File: src/rtl/trap_controller.sv
// Trap controller: accepts an exception, flushes the pipeline, redirects to the
// handler, and on sret redirects back to the saved PC + 4.
module trap_controller #(
    parameter logic [14:0] TRAP_VECTOR  = 15'h1C00,
    parameter int          FLUSH_CYCLES = 2
) (
    input  logic        clk,
    input  logic        rst,
    input  logic        exception,
    input  logic [14:0] sepc,
    input  logic [63:0] scause,
    input  logic        sret,
    output logic        flush,
    output logic        pc_redirect,
    output logic [14:0] redirect_pc,
    output logic [14:0] sepc_q,
    output logic [63:0] scause_q,
    output logic        in_trap,
    output logic        double_fault,
    output logic [7:0]  trap_count
);

    typedef enum logic [2:0] {
        S_IDLE,
        S_FLUSH,
        S_REDIRECT,
        S_HANDLER,
        S_RETURN
    } state_t;

    localparam logic [2:0] FLUSH_LAST = 3'(FLUSH_CYCLES - 1);

    state_t      state, state_n;
    logic [2:0]  cnt, cnt_n;
    logic [14:0] sepc_n, redirect_pc_n;
    logic [63:0] scause_n;
    logic [7:0]  count_n;
    logic        double_fault_n;
    logic        flush_n, pc_redirect_n, in_trap_n;

    // Outputs are computed from the next state and registered, so no input
    // reaches an output without passing through a flop.
    always_comb begin
        // NOTE: every signal gets a default first so no path leaves it unassigned (no latch).
        state_n        = state;
        cnt_n          = cnt;
        sepc_n         = sepc_q;
        scause_n       = scause_q;
        count_n        = trap_count;
        double_fault_n = double_fault;
        redirect_pc_n  = redirect_pc;

        case (state)
            S_IDLE: begin
                if (exception) begin
                    sepc_n   = sepc;
                    scause_n = scause;
                    count_n  = (trap_count == 8'hFF) ? 8'hFF : trap_count + 8'd1;
                    cnt_n    = 3'd0;
                    state_n  = S_FLUSH;
                end
            end
            S_FLUSH: begin
                if (cnt == FLUSH_LAST) begin
                    state_n       = S_REDIRECT;
                    redirect_pc_n = TRAP_VECTOR;
                end else begin
                    cnt_n = cnt + 3'd1;
                end
            end
            S_REDIRECT: state_n = S_HANDLER;
            S_HANDLER: begin
                if (sret) begin
                    state_n       = S_RETURN;
                    redirect_pc_n = sepc_q + 15'd4;
                end
            end
            S_RETURN: state_n = S_IDLE;
            default:  state_n = S_IDLE;
        endcase

        // A nested exception is never serviced; it only leaves a sticky mark.
        if (exception && state != S_IDLE) double_fault_n = 1'b1;

        flush_n       = (state_n == S_FLUSH) || (state_n == S_REDIRECT) || (state_n == S_RETURN);
        pc_redirect_n = (state_n == S_REDIRECT) || (state_n == S_RETURN);
        in_trap_n     = (state_n != S_IDLE);
    end

    always_ff @(posedge clk) begin
        if (rst) begin
            state        <= S_IDLE;
            cnt          <= 3'd0;
            flush        <= 1'b0;
            pc_redirect  <= 1'b0;
            redirect_pc  <= 15'd0;
            sepc_q       <= 15'd0;
            scause_q     <= 64'd0;
            in_trap      <= 1'b0;
            double_fault <= 1'b0;
            trap_count   <= 8'd0;
        end else begin
            // NOTE: non-blocking assignments so every flop samples pre-edge values.
            state        <= state_n;
            cnt          <= cnt_n;
            flush        <= flush_n;
            pc_redirect  <= pc_redirect_n;
            redirect_pc  <= redirect_pc_n;
            sepc_q       <= sepc_n;
            scause_q     <= scause_n;
            in_trap      <= in_trap_n;
            double_fault <= double_fault_n;
            trap_count   <= count_n;
        end
    end

endmodule
File: config.mk
export PLATFORM = asap7
export DESIGN_NAME = trap_controller
export DESIGN_NICKNAME = d
export VERILOG_FILES = /design/src/rtl/trap_controller.sv
export SDC_FILE = /design/constraint.sdc
export NUM_CORES = 1
export LEC_CHECK = 0
export CORE_ASPECT_RATIO = 1.4
export CORE_MARGIN = 1
export CORE_UTILIZATION = 62
export CORNER = BC
export DETAILED_ROUTE_END_ITERATION = 16
export DONT_BUFFER_PORTS = 1
export PLACE_DENSITY = 0.84
export RECOVER_POWER = 50
export SYNTH_ARGS = -nofsm -noshare
export SYNTH_HDL_FRONTEND = slang
export SYNTH_SLANG_ARGS = --single-unit
File: constraint.sdc
# times in ps, capacitances in fF
create_clock -name clk -period 475 [get_ports clk]
set_input_delay 118.75 -clock clk [delete_from_list [all_inputs] [get_ports clk]]
set_output_delay 118.75 -clock clk [all_outputs]
set_load 5 [all_outputs]
==> impl_metrics.csv, run 1 <==
group,metric,value,unit
pwr,powerDensity,12000,nW/um2
floorplan,die_w,10.9,um
synth,netlist-cell-type-count,28,
min_path,min_path_type,"flip-flop to flip-flop",
synth,async_reset_ff_frac,0,
floorplan,rows,45,
clock_network,cts_hold_buffers,0,
min_path,min_from,"trap_count[7]",
min_path,whs_path_depth,1,
clock_network,cts_resized,0,
placement,gp_congestion,0.541,
drt,drt_wl_total,1300,um
critical_path,rr_startpoint,"state[2]",
global_route,grt_pass1_vias,4186,
run,max_cap_viol_count,1,
sta,fin_crit,345,ps
pwr,p_leak,44.6,nW
critical_path,reg2reg_setup_slack,136,ps
layout,fin_nets,599,
sta,worst_pin_slew,401,ps
placement,dp.cells,595,
synth,synth_common_cells,"INVx1, DFFHQNx1, OR2x2",
drt,viasPerCell,7.10,
pwr,vdd_drop_max,3.38,mV
sta,clock.fmax,2900,MHz
synth,syn_inst,534,
sta,setup_ws,130,ps
sta,finalHoldViolCount,0,
drt,drcViolationCount,0,
synth,synth_area_leaders,"DFFHQNx1, OA211x2, OR2x2",
synth,synth_top_cell_area_share,0.476,
sta,fin_skew,3.35,ps
critical_path,path_class,"input port to flip-flop",
floorplan,initial_core_util,0.637,
global_route,grt_max_degree,85,
sta,whs,39.9,ps
clock_network,htree_levels,3,
global_route,grt-ovfl-total,0,
drt,wl_per_cell,2.13,um
global_route,grtUsagem3,0.195,
sta,rsz0062_at_grt,"no",
layout,final_core_utilization,0.662,
critical_path,crit_buf_inv,0,
status,violations,"max-capacitance violations, max-slew violations",
status,status,"complete, but fails checks",
drt,postRouteAntennaNets,0,
critical_path,rr_worst_depth,3,
critical_path,max_stage_delay,171,ps
clock_network,clock_sinks,112,
global_route,busiest_layer,"M3",
layout,antenna_cells,0,
global_route,global_route.usage.m2,0.192,
critical_path,cp_max_fo,84,
placement,placed_area,69.2,um2
synth,synth_top_area_cell,"DFFHQNx1",
clock_network,cts_setup_buffers,0,
critical_path,critPathCaptureType,"flip-flop",
synth,synth_area,68.6,um2
global_route,use_m4,0.0493,
synth,ys_warn_count,1,
critical_path,arrival,385,ps
placement,hpwlAfterDp,968,um
sta,setup_viol,0,
critical_path,crit_required,515,ps
layout,fin_cells,611,
synth,synth_most_common_cell,"INVx1",
critical_path,r2r_end,"scause_q[0]",
floorplan,die_h,14.4,um
clock_network,cts-buffers-inserted,9,
placement,io_buffers,0,
sta,drv_slew,85,
synth,syn_nets,617,
floorplan,dieArea,157,um2
clock_network,cts_tree,"done",
global_route,grt.total_usage,0.0992,
floorplan,core-area,108,um2
pwr,finalPower,855,uW
synth,synth_seq_area_share,0.476,
clock_network,cts.path.max_buffers,2,
critical_path,cp_slowest_cell,"AND4x1",
drt,drt_iter0_markers,160,
synth,ys.flop_type,"DFFHQNx1",
critical_path,cp-start-kind,"input port",
sta,post-route-period-util,0.725,
clock_network,clkTransAtPathRegs,23,ps
synth,ys_ff_latch,112,
global_route,grt_pass1_wl,2040,um
sta,final.setup.tns,0,ps
critical_path,cp_cell_sequence,"AND4x1 > OR2x2 > OA211x2",
layout,areaGrowthSynthToFinish,3.89,%
synth,syn_area_per_cell,0.128,um2
layout,final_design_area_no_fill,71.2,um2
sta,relSlewSlack,-0.254,
drt,firstDrtPassIters,4,
min_path,holdPathEnd,"trap_count[7]",
floorplan,io_pins,189,
layout,drive_above_1_share,0.395,
placement,pre_cts_slack,169,ps
drt,via_count,4337,
clock_network,clockRootBuffer,"BUFx4",
clock_network,clk_latency,50,ps
critical_path,cpLargestDelayFamily,"simple AND/OR/NAND/NOR gates",
==> sequential cells by signal (all words and copies together) (netlist names) <==
| register | cells |
|---|---|
| flush | 1 |
| in_trap | 1 |
| cnt | 3 |
| state | 3 |
| sepc_q | 15 |
| double_fault | 1 |
| trap_count | 8 |
| redirect_pc | 15 |
| pc_redirect | 1 |
| scause_q | 64 |
==> logic make-up (layout without fill, tap and decap cells) <==
family | Yosys count | in the layout | synth area share
AO/OA/AOI/OAI | 121 | 121 | 0.208
XOR/XNOR | 7 | 7 | 0.0168
buffers and inverters | 150 | 137 | 0.109
flip-flops | 112 | 112 | 0.476
AND/OR/NAND/NOR | 144 | 144 | 0.189
==> area by class of cell <==
class                      count  area [um2]
multi-input combinational    272        28.5
tap                           90        2.62
timing repair buffer           2       0.175
clock buffer                  12        1.71
fill                         541        36.4
clock inverter                 4       0.379
inverter                     119        5.21
sequential                   112        32.7
==> worst reg2reg max path: cells and delay by family (launching register included) <==
family / cells / stage delay [ps]
compound gates: 1 / 21
flops: 1 / 58
simple gates: 2 / 253
==> cell usage in the layout (no fill, tap or decap) <==
| master | n |
|---|---|
| BUFx12 | 1 |
| OR2x2 | 84 |
| AND5x1 | 1 |
| AO31x2 | 1 |
| XNOR2x2 | 4 |
| BUFx4f | 1 |
| BUFx24 | 1 |
| XOR2x2 | 1 |
| OR2x4 | 2 |
| AND2x2 | 6 |
| OAI21x1 | 5 |
| NAND2x1 | 8 |
| AND4x1 | 3 |
| INVx5 | 3 |
| NAND2x2 | 1 |
| BUFx4 | 9 |
| INVx3 | 1 |
| AOI21x1 | 9 |
| AO32x1 | 5 |
| INVx1 | 119 |
| NOR3x1 | 1 |
| OA21x2 | 6 |
| AOI221x1 | 3 |
| AND3x1 | 9 |
| OA211x2 | 82 |
| NOR2x1 | 2 |
| AO21x1 | 8 |
| BUFx3 | 2 |
| AOI211x1 | 2 |
| OR3x1 | 17 |
| DFFHQNx1 | 112 |
| OR4x1 | 8 |
| XNOR2x1 | 2 |
| OR5x1 | 1 |
| OR4x2 | 1 |
==> routing by layer <==
| layer | routed length [um] | vias up |
|---|---|---|
| M7 | 0 | - |
| M1 | - | 1694 |
| M2 | 410 | 2202 |
| M6 | 0 | 0 |
| M5 | 114 | 0 |
| M3 | 598 | 336 |
| M4 | 180 | 105 |
==> power breakdown <==
| group | total, mW | internal (mW) | switching (mW) |
|---|---|---|---|
| combinational | 0.218 | 0.100 | 0.117 |
| clock | 0.221 | 0.0994 | 0.122 |
| sequential | 0.416 | 0.400 | 0.0162 |
==> worst max path at each step <==
stage | start | to | slack [ps] | cells after the start
finish | exception | scause_q[0] | 130 | 3
CTS | trap_count[4] | trap_count[4] | 221 | 1
floorplan | exception | sepc_q[13] | 235 | 5
global placement | exception | scause_q[10] | 172 | 3
detailed placement | exception | scause_q[10] | 169 | 3
global route | exception | scause_q[0] | 126 | 3
No activity file was read; power rests on OpenSTA's default activity.
==> run 2, diff against run 1 <==
- CORE_UTILIZATION: 62 -> 57
- PLACE_DENSITY: 0.84 -> 0.82
- clock period: 475 -> 290 ps (I/O delays scaled with it)
==> run 2 against run 1 <==
  * The flow now finishes without violations
  * Clock skew is 1.1 ps higher
  * Clock power is 71% higher
  * Cell count is 1.3% higher
  * Hold slack worse by 27 ps
  * Sequential power is 64% higher
  * Register-to-register slack worse by 70 ps
  * Power is 64% higher
  * Critical endpoint is now scause_q[16]
  * Largest cell class unchanged
  * Highest routed layer unchanged
==> impl_metrics.csv, run 2 (same netlist as run 1, synthesis figures left out) <==
group,metric,value,unit
status,status,"complete, no violations",
placement,hpwlAfterDp,1020,um
drt,wl_per_cell,2.17,um
global_route,grt.total_usage,0.0946,
clock_network,clk_latency,51,ps
drt,drt_wl_total,1350,um
floorplan,dieArea,169,um2
layout,fin_nets,604,
clock_network,cts_tree,"done",
drt,drcViolationCount,0,
sta,finalHoldViolCount,0,
pwr,p_leak,45.2,nW
critical_path,critPathCaptureType,"flip-flop",
drt,via_count,4378,
sta,post-route-period-util,0.773,
pwr,power_frac_comb,0.243,
layout,drive_above_1_share,0.402,
layout,reg.largest.list,"scause_q (64), redirect_pc (15), sepc_q (15)",
clock_network,clock_sinks,112,
critical_path,crit_required,331,ps
layout,antenna_cells,0,
clock_network,cts-buffers-inserted,9,
layout,largest_reg_flops,64,
drt,postRouteAntennaNets,0,
clock_network,cts_setup_buffers,0,
floorplan,die_w,11.3,um
sta,setup_ws,65.7,ps
floorplan,rows,47,
drt,viasPerCell,7.07,
pwr,seqPwrFrac,0.487,
sta,clock.fmax,4460,MHz
global_route,grt_pass1_vias,4136,
sta,fin_skew,4.43,ps
critical_path,reg2reg_setup_slack,66,ps
pwr,vdd_drop_max,6.64,mV
drt,firstDrtPassIters,2,
run,max_cap_viol_count,0,
sta,final.setup.tns,0,ps
pwr,p_int,978,uW
floorplan,io_pins,189,
pwr,switching_share,0.301,
floorplan,initial_core_util,0.585,
min_path,min_path_type,"input port to flip-flop",
sta,drv_slew,0,
pwr,pwr-share-clk,0.270,
placement,pre_cts_slack,75.2,ps
sta,relSlewSlack,0.555,
layout,mostFrequentLayoutCells,"INVx1, DFFHQNx1, OR2x2, OA211x2, OR3x1",
sta,rsz0062_at_grt,"no",
clock_network,cts_hold_buffers,0,
layout,nFillCells,591,
clock_network,clkTransAtPathRegs,25,ps
critical_path,arrival,266,ps
placement,placed_area,69.8,um2
clock_network,cts.path.max_buffers,2,
critical_path,cp-start-kind,"flip-flop",
sta,worst_pin_slew,142,ps
layout,mostFrequentLayoutCell,"INVx1",
layout,areaGrowthSynthToFinish,4.89,%
global_route,grt_pass1_wl,2050,um
pwr,powerDensity,19500,nW/um2
drt,drt_iter0_markers,186,
sta,setup_viol,0,
layout,multi_input_area,28.5,um2
global_route,grt_max_degree,56,
layout,final_design_area_no_fill,71.9,um2
placement,gp_congestion,0.541,
clock_network,cts_resized,0,
critical_path,path_class,"flip-flop to flip-flop",
global_route,grt-ovfl-total,0,
sta,fin_crit,224,ps
clock_network,clockRootBuffer,"BUFx4",
layout,top_register,"scause_q",
pwr,p_sw,422,uW
layout,area.sequential,32.7,um2
placement,io_buffers,0,
floorplan,core-area,117,um2
clock_network,htree_levels,3,
critical_path,cp_max_fo,55,
sta,whs,13.3,ps
floorplan,die_h,15.0,um
run 2: changes by cell type in the layout (fill, tap and decap cells not counted), sizes merged:
| cell | previous run | this run |
|---|---|---|
| BUF | 14 | 18 |
run 2: metrics by stage:
| stage | util | total power, mW | std cells |
|---|---|---|---|
| 6_report | 0.614 | 1.40 | 619 |
| 5_1_grt | 0.614 | 1.43 | 619 |
| 4_1_cts | 0.614 | 1.40 | 619 |
| 3_5_place_dp | 0.595 | 1.04 | 604 |
| 3_3_place_gp | 0.595 | 1.04 | 604 |
| 2_1_floorplan | - | 1.02 | 534 |
run 2: power by group through the flow:
| stage | Combinational (mW) | Clock, mW | Sequential (mW) |
|---|---|---|---|
| floorplan | 0.322 | 0 | 0.702 |
| global placement | 0.334 | 0 | 0.704 |
| detailed placement | 0.338 | 0 | 0.705 |
| CTS | 0.339 | 0.381 | 0.682 |
| global route | 0.352 | 0.395 | 0.685 |
| finish | 0.340 | 0.378 | 0.682 |
run 2: critical path, cell delays in order, from the launching register on:
cell      delay, ps
DFFHQNx1         56
AND4x2           33
BUFx2            65
OR2x2            30
OA211x2          20
run 2: path summary, 6_finish.rpt:
kind,from,endpoint,cells after the start
max reg2reg,state[2],scause_q[16],4
min,rst,redirect_pc[3],1
max,state[2],scause_q[16],4
min reg2reg,trap_count[7],trap_count[7],1
run 2: per-layer routing:
metal  routed length, um  global-route usage  vias up
M7                     0                   0        -
M4                   207              0.0536      122
M5                   120              0.0500        0
M1                     -                   -     1703
M6                     0                   0        0
M2                   414               0.182     2244
M3                   603               0.181      309
run 2: cell type report:
class	instances	area share
clock buffers	11	0.0249
inverters	119	0.0724
flip-flops and latches	112	0.454
multi-input cells	272	0.396
repair buffers	7	0.00892
clock inverters	4	0.00527
well taps	94	0.0381
==> run 3, diff against run 2 <==
- ABC_AREA: not set -> 1
- clock period: 290 -> 205 ps (I/O delays scaled with it)
==> run 3 against run 2 <==
  * Cell count increased by 5.3%
  * Count of clock-buffer cells in the layout unchanged
  * Global-route usage is 0.26 points lower
==> impl_metrics.csv, run 3 <==
group,metric,value,unit
clock_network,clkTransAtPathRegs,24,ps
critical_path,crit_buf_inv,2,
run,max_cap_viol_count,0,
pwr,pwr-share-clk,0.244,
floorplan,core-area,122,um2
clock_network,cts_tree,"done",
clock_network,clk_latency,52,ps
sta,post-route-period-util,0.949,
clock_network,clock_sinks,112,
synth,synth_xor_area_frac,0.0225,
synth,netlist-cell-type-count,24,
critical_path,cpLargestDelayFamily,"flip-flops",
drt,viasPerCell,6.76,
sta,finalHoldViolCount,0,
layout,fin_cells,652,
layout,areaGrowthSynthToFinish,4.84,%
layout,mostFrequentLayoutCell,"OA21x2",
status,status,"complete, no violations",
synth,synth_fa_ha_area_frac,0,
sta,clock.fmax,5140,MHz
sta,worst_pin_slew,108,ps
critical_path,path_class,"flip-flop to flip-flop",
synth,synth_area,71.4,um2
floorplan,rows,48,
placement,dp.cells,635,
global_route,grt_max_degree,57,
global_route,grt_pass1_wl,2070,um
global_route,grt-ovfl-total,0,
layout,reg.largest.list,"scause_q (64), redirect_pc (15), sepc_q (15)",
sta,fin_crit,195,ps
min_path,whs_path_depth,2,
floorplan,die_w,11.5,um
critical_path,cp-start-kind,"flip-flop",
critical_path,crit_required,248,ps
sta,relSlewSlack,0.661,
pwr,power_frac_comb,0.249,
placement,hpwlAfterDp,1010,um
layout,fin_nets,634,
synth,async_reset_ff_frac,0,
critical_path,cp_slowest_cell,"DFFHQNx1",
floorplan,die_h,15.2,um
synth,ys.flop_type,"DFFHQNx1",
drt,via_count,4407,
pwr,seqPwrFrac,0.507,
drt,drt_wl_total,1330,um
sta,fin_skew,5.44,ps
synth,synth_comb_area_leader,"compound AO/OA/AOI/OAI gates",
synth,synth_most_common_cell,"OA21x2",
synth,synth_top_cell_area_share,0.457,
sta,whs,3.13,ps
critical_path,cp_cell_sequence,"AND3x1 > NAND2x1 > INVx2 > BUFx6f > OA21x2",
global_route,grt.total_usage,0.0919,
floorplan,dieArea,175,um2
pwr,p_leak,43.8,nW
floorplan,io_pins,189,
synth,ys_ff_latch,112,
critical_path,critPathCaptureType,"flip-flop",
synth,synth_common_cells,"OA21x2, INVx1, DFFHQNx1",
layout,drive_above_1_share,0.406,
synth,synth-compound-area-share,0.296,
synth,yosys.area_share.simple,0.115,
layout,mostFrequentLayoutCells,"OA21x2, INVx1, DFFHQNx1, NAND2x1, NOR2x1",
synth,synth_area_leaders,"DFFHQNx1, OA21x2, INVx1",
pwr,vdd_drop_max,5.98,mV
drt,drcViolationCount,0,
pwr,p_sw,638,uW
critical_path,arrival,238,ps
sta,setup_viol,0,
synth,syn_inst,561,
placement,gp_congestion,0.545,
layout,final_core_utilization,0.615,
sta,drv_slew,0,
synth,synth_top_area_cell,"DFFHQNx1",
sta,rsz0062_at_grt,"no",
synth,syn_area_per_cell,0.127,um2
placement,io_buffers,0,
synth,synth_seq_area_share,0.457,
clock_network,htree_levels,3,
clock_network,cts.path.max_buffers,2,
clock_network,cts-buffers-inserted,9,
layout,top_register,"scause_q",
synth,ys_warn_count,1,
layout,antenna_cells,0,
clock_network,cts_resized,0,
synth,syn_nets,644,
drt,drt_iter0_markers,112,
drt,wl_per_cell,2.04,um
clock_network,clockRootBuffer,"BUFx4",
pwr,powerDensity,25500,nW/um2
layout,largest_reg_flops,64,
drt,postRouteAntennaNets,0,
min_path,min_path_type,"input port to flip-flop",
floorplan,initial_core_util,0.587,
critical_path,cp.depth,5,
critical_path,cp_max_fo,42,
sta,final.setup.tns,0,ps
pwr,p_int,1.27,mW
global_route,grt_pass1_vias,4272,
critical_path,max_stage_delay,47,ps
critical_path,rr_worst_depth,5,
drt,firstDrtPassIters,3,
pwr,switching_share,0.334,
-- run 3: changes by cell type in the layout (fill, tap and decap cells not counted), sizes merged, moves of 11 or more --
cell	before	now
AOI21	9	20
NAND2	9	34
NOR2	2	30
OA21	6	168
OA211	82	1
OR2	86	0
OR3	17	1
-- run 3: routing by layer --
layer	vias to the layer above	routed length, um	global-route usage
M7	-	0	0
M6	0	0	0
M5	0	129	0.0584
M4	111	177	0.0465
M3	305	589	0.175
M2	2256	432	0.175
M1	1735	-	-
-- run 3: cells by family (layout without fill, tap and decap cells) --
group	after synthesis	count (layout)
flops	112	112
xor+xnor	10	10
simple gates	85	85
buf+inv	150	145
compound gates	204	204
-- run 3: power groups by stage --
stage	combinational [mW]	clock, mW	sequential, mW
after floorplan	0.454	0	0.996
after detailed placement	0.473	0	0.999
final	0.475	0.466	0.967
after global placement	0.468	0	0.999
after CTS	0.478	0.469	0.967
after global routing	0.494	0.491	0.971
-- run 3: area by class of cell --
cell class              instances  area, um2
clock inverters                 5      0.991
clock buffers                  11       1.22
flip-flops and latches        112       32.7
inverters                     120       5.38
fillers                       628       46.9
multi-input cells             299       30.8
well taps                      96       2.80
repair buffers                  9       1.01
-- run 3: repair_timing --
action                    in CTS  in global routing
hold buffers                   1                  0
hold endpoints to repair      15                  0
setup buffers                  0                  0
-- run 3: metrics by stage --
stage          setup WS [ps]  area [um2]  power (mW)
6_report                10.4        74.9        1.91
5_1_grt                 8.40        74.9        1.96
4_1_cts                 19.2        75.1        1.91
3_5_place_dp            22.6        72.8        1.47
3_3_place_gp            26.3        72.8        1.47
2_1_floorplan           27.4        71.4        1.45
-- run 3: final timing paths --
| kind | from | end | slack, ps |
|---|---|---|---|
| setup / recovery | state[2] | scause_q[38] | 10 |
| hold / removal | rst | cnt[0] | 3 |
| setup reg to reg | state[2] | scause_q[38] | 10 |
| hold reg to reg | cnt[0] | cnt[0] | 48 |
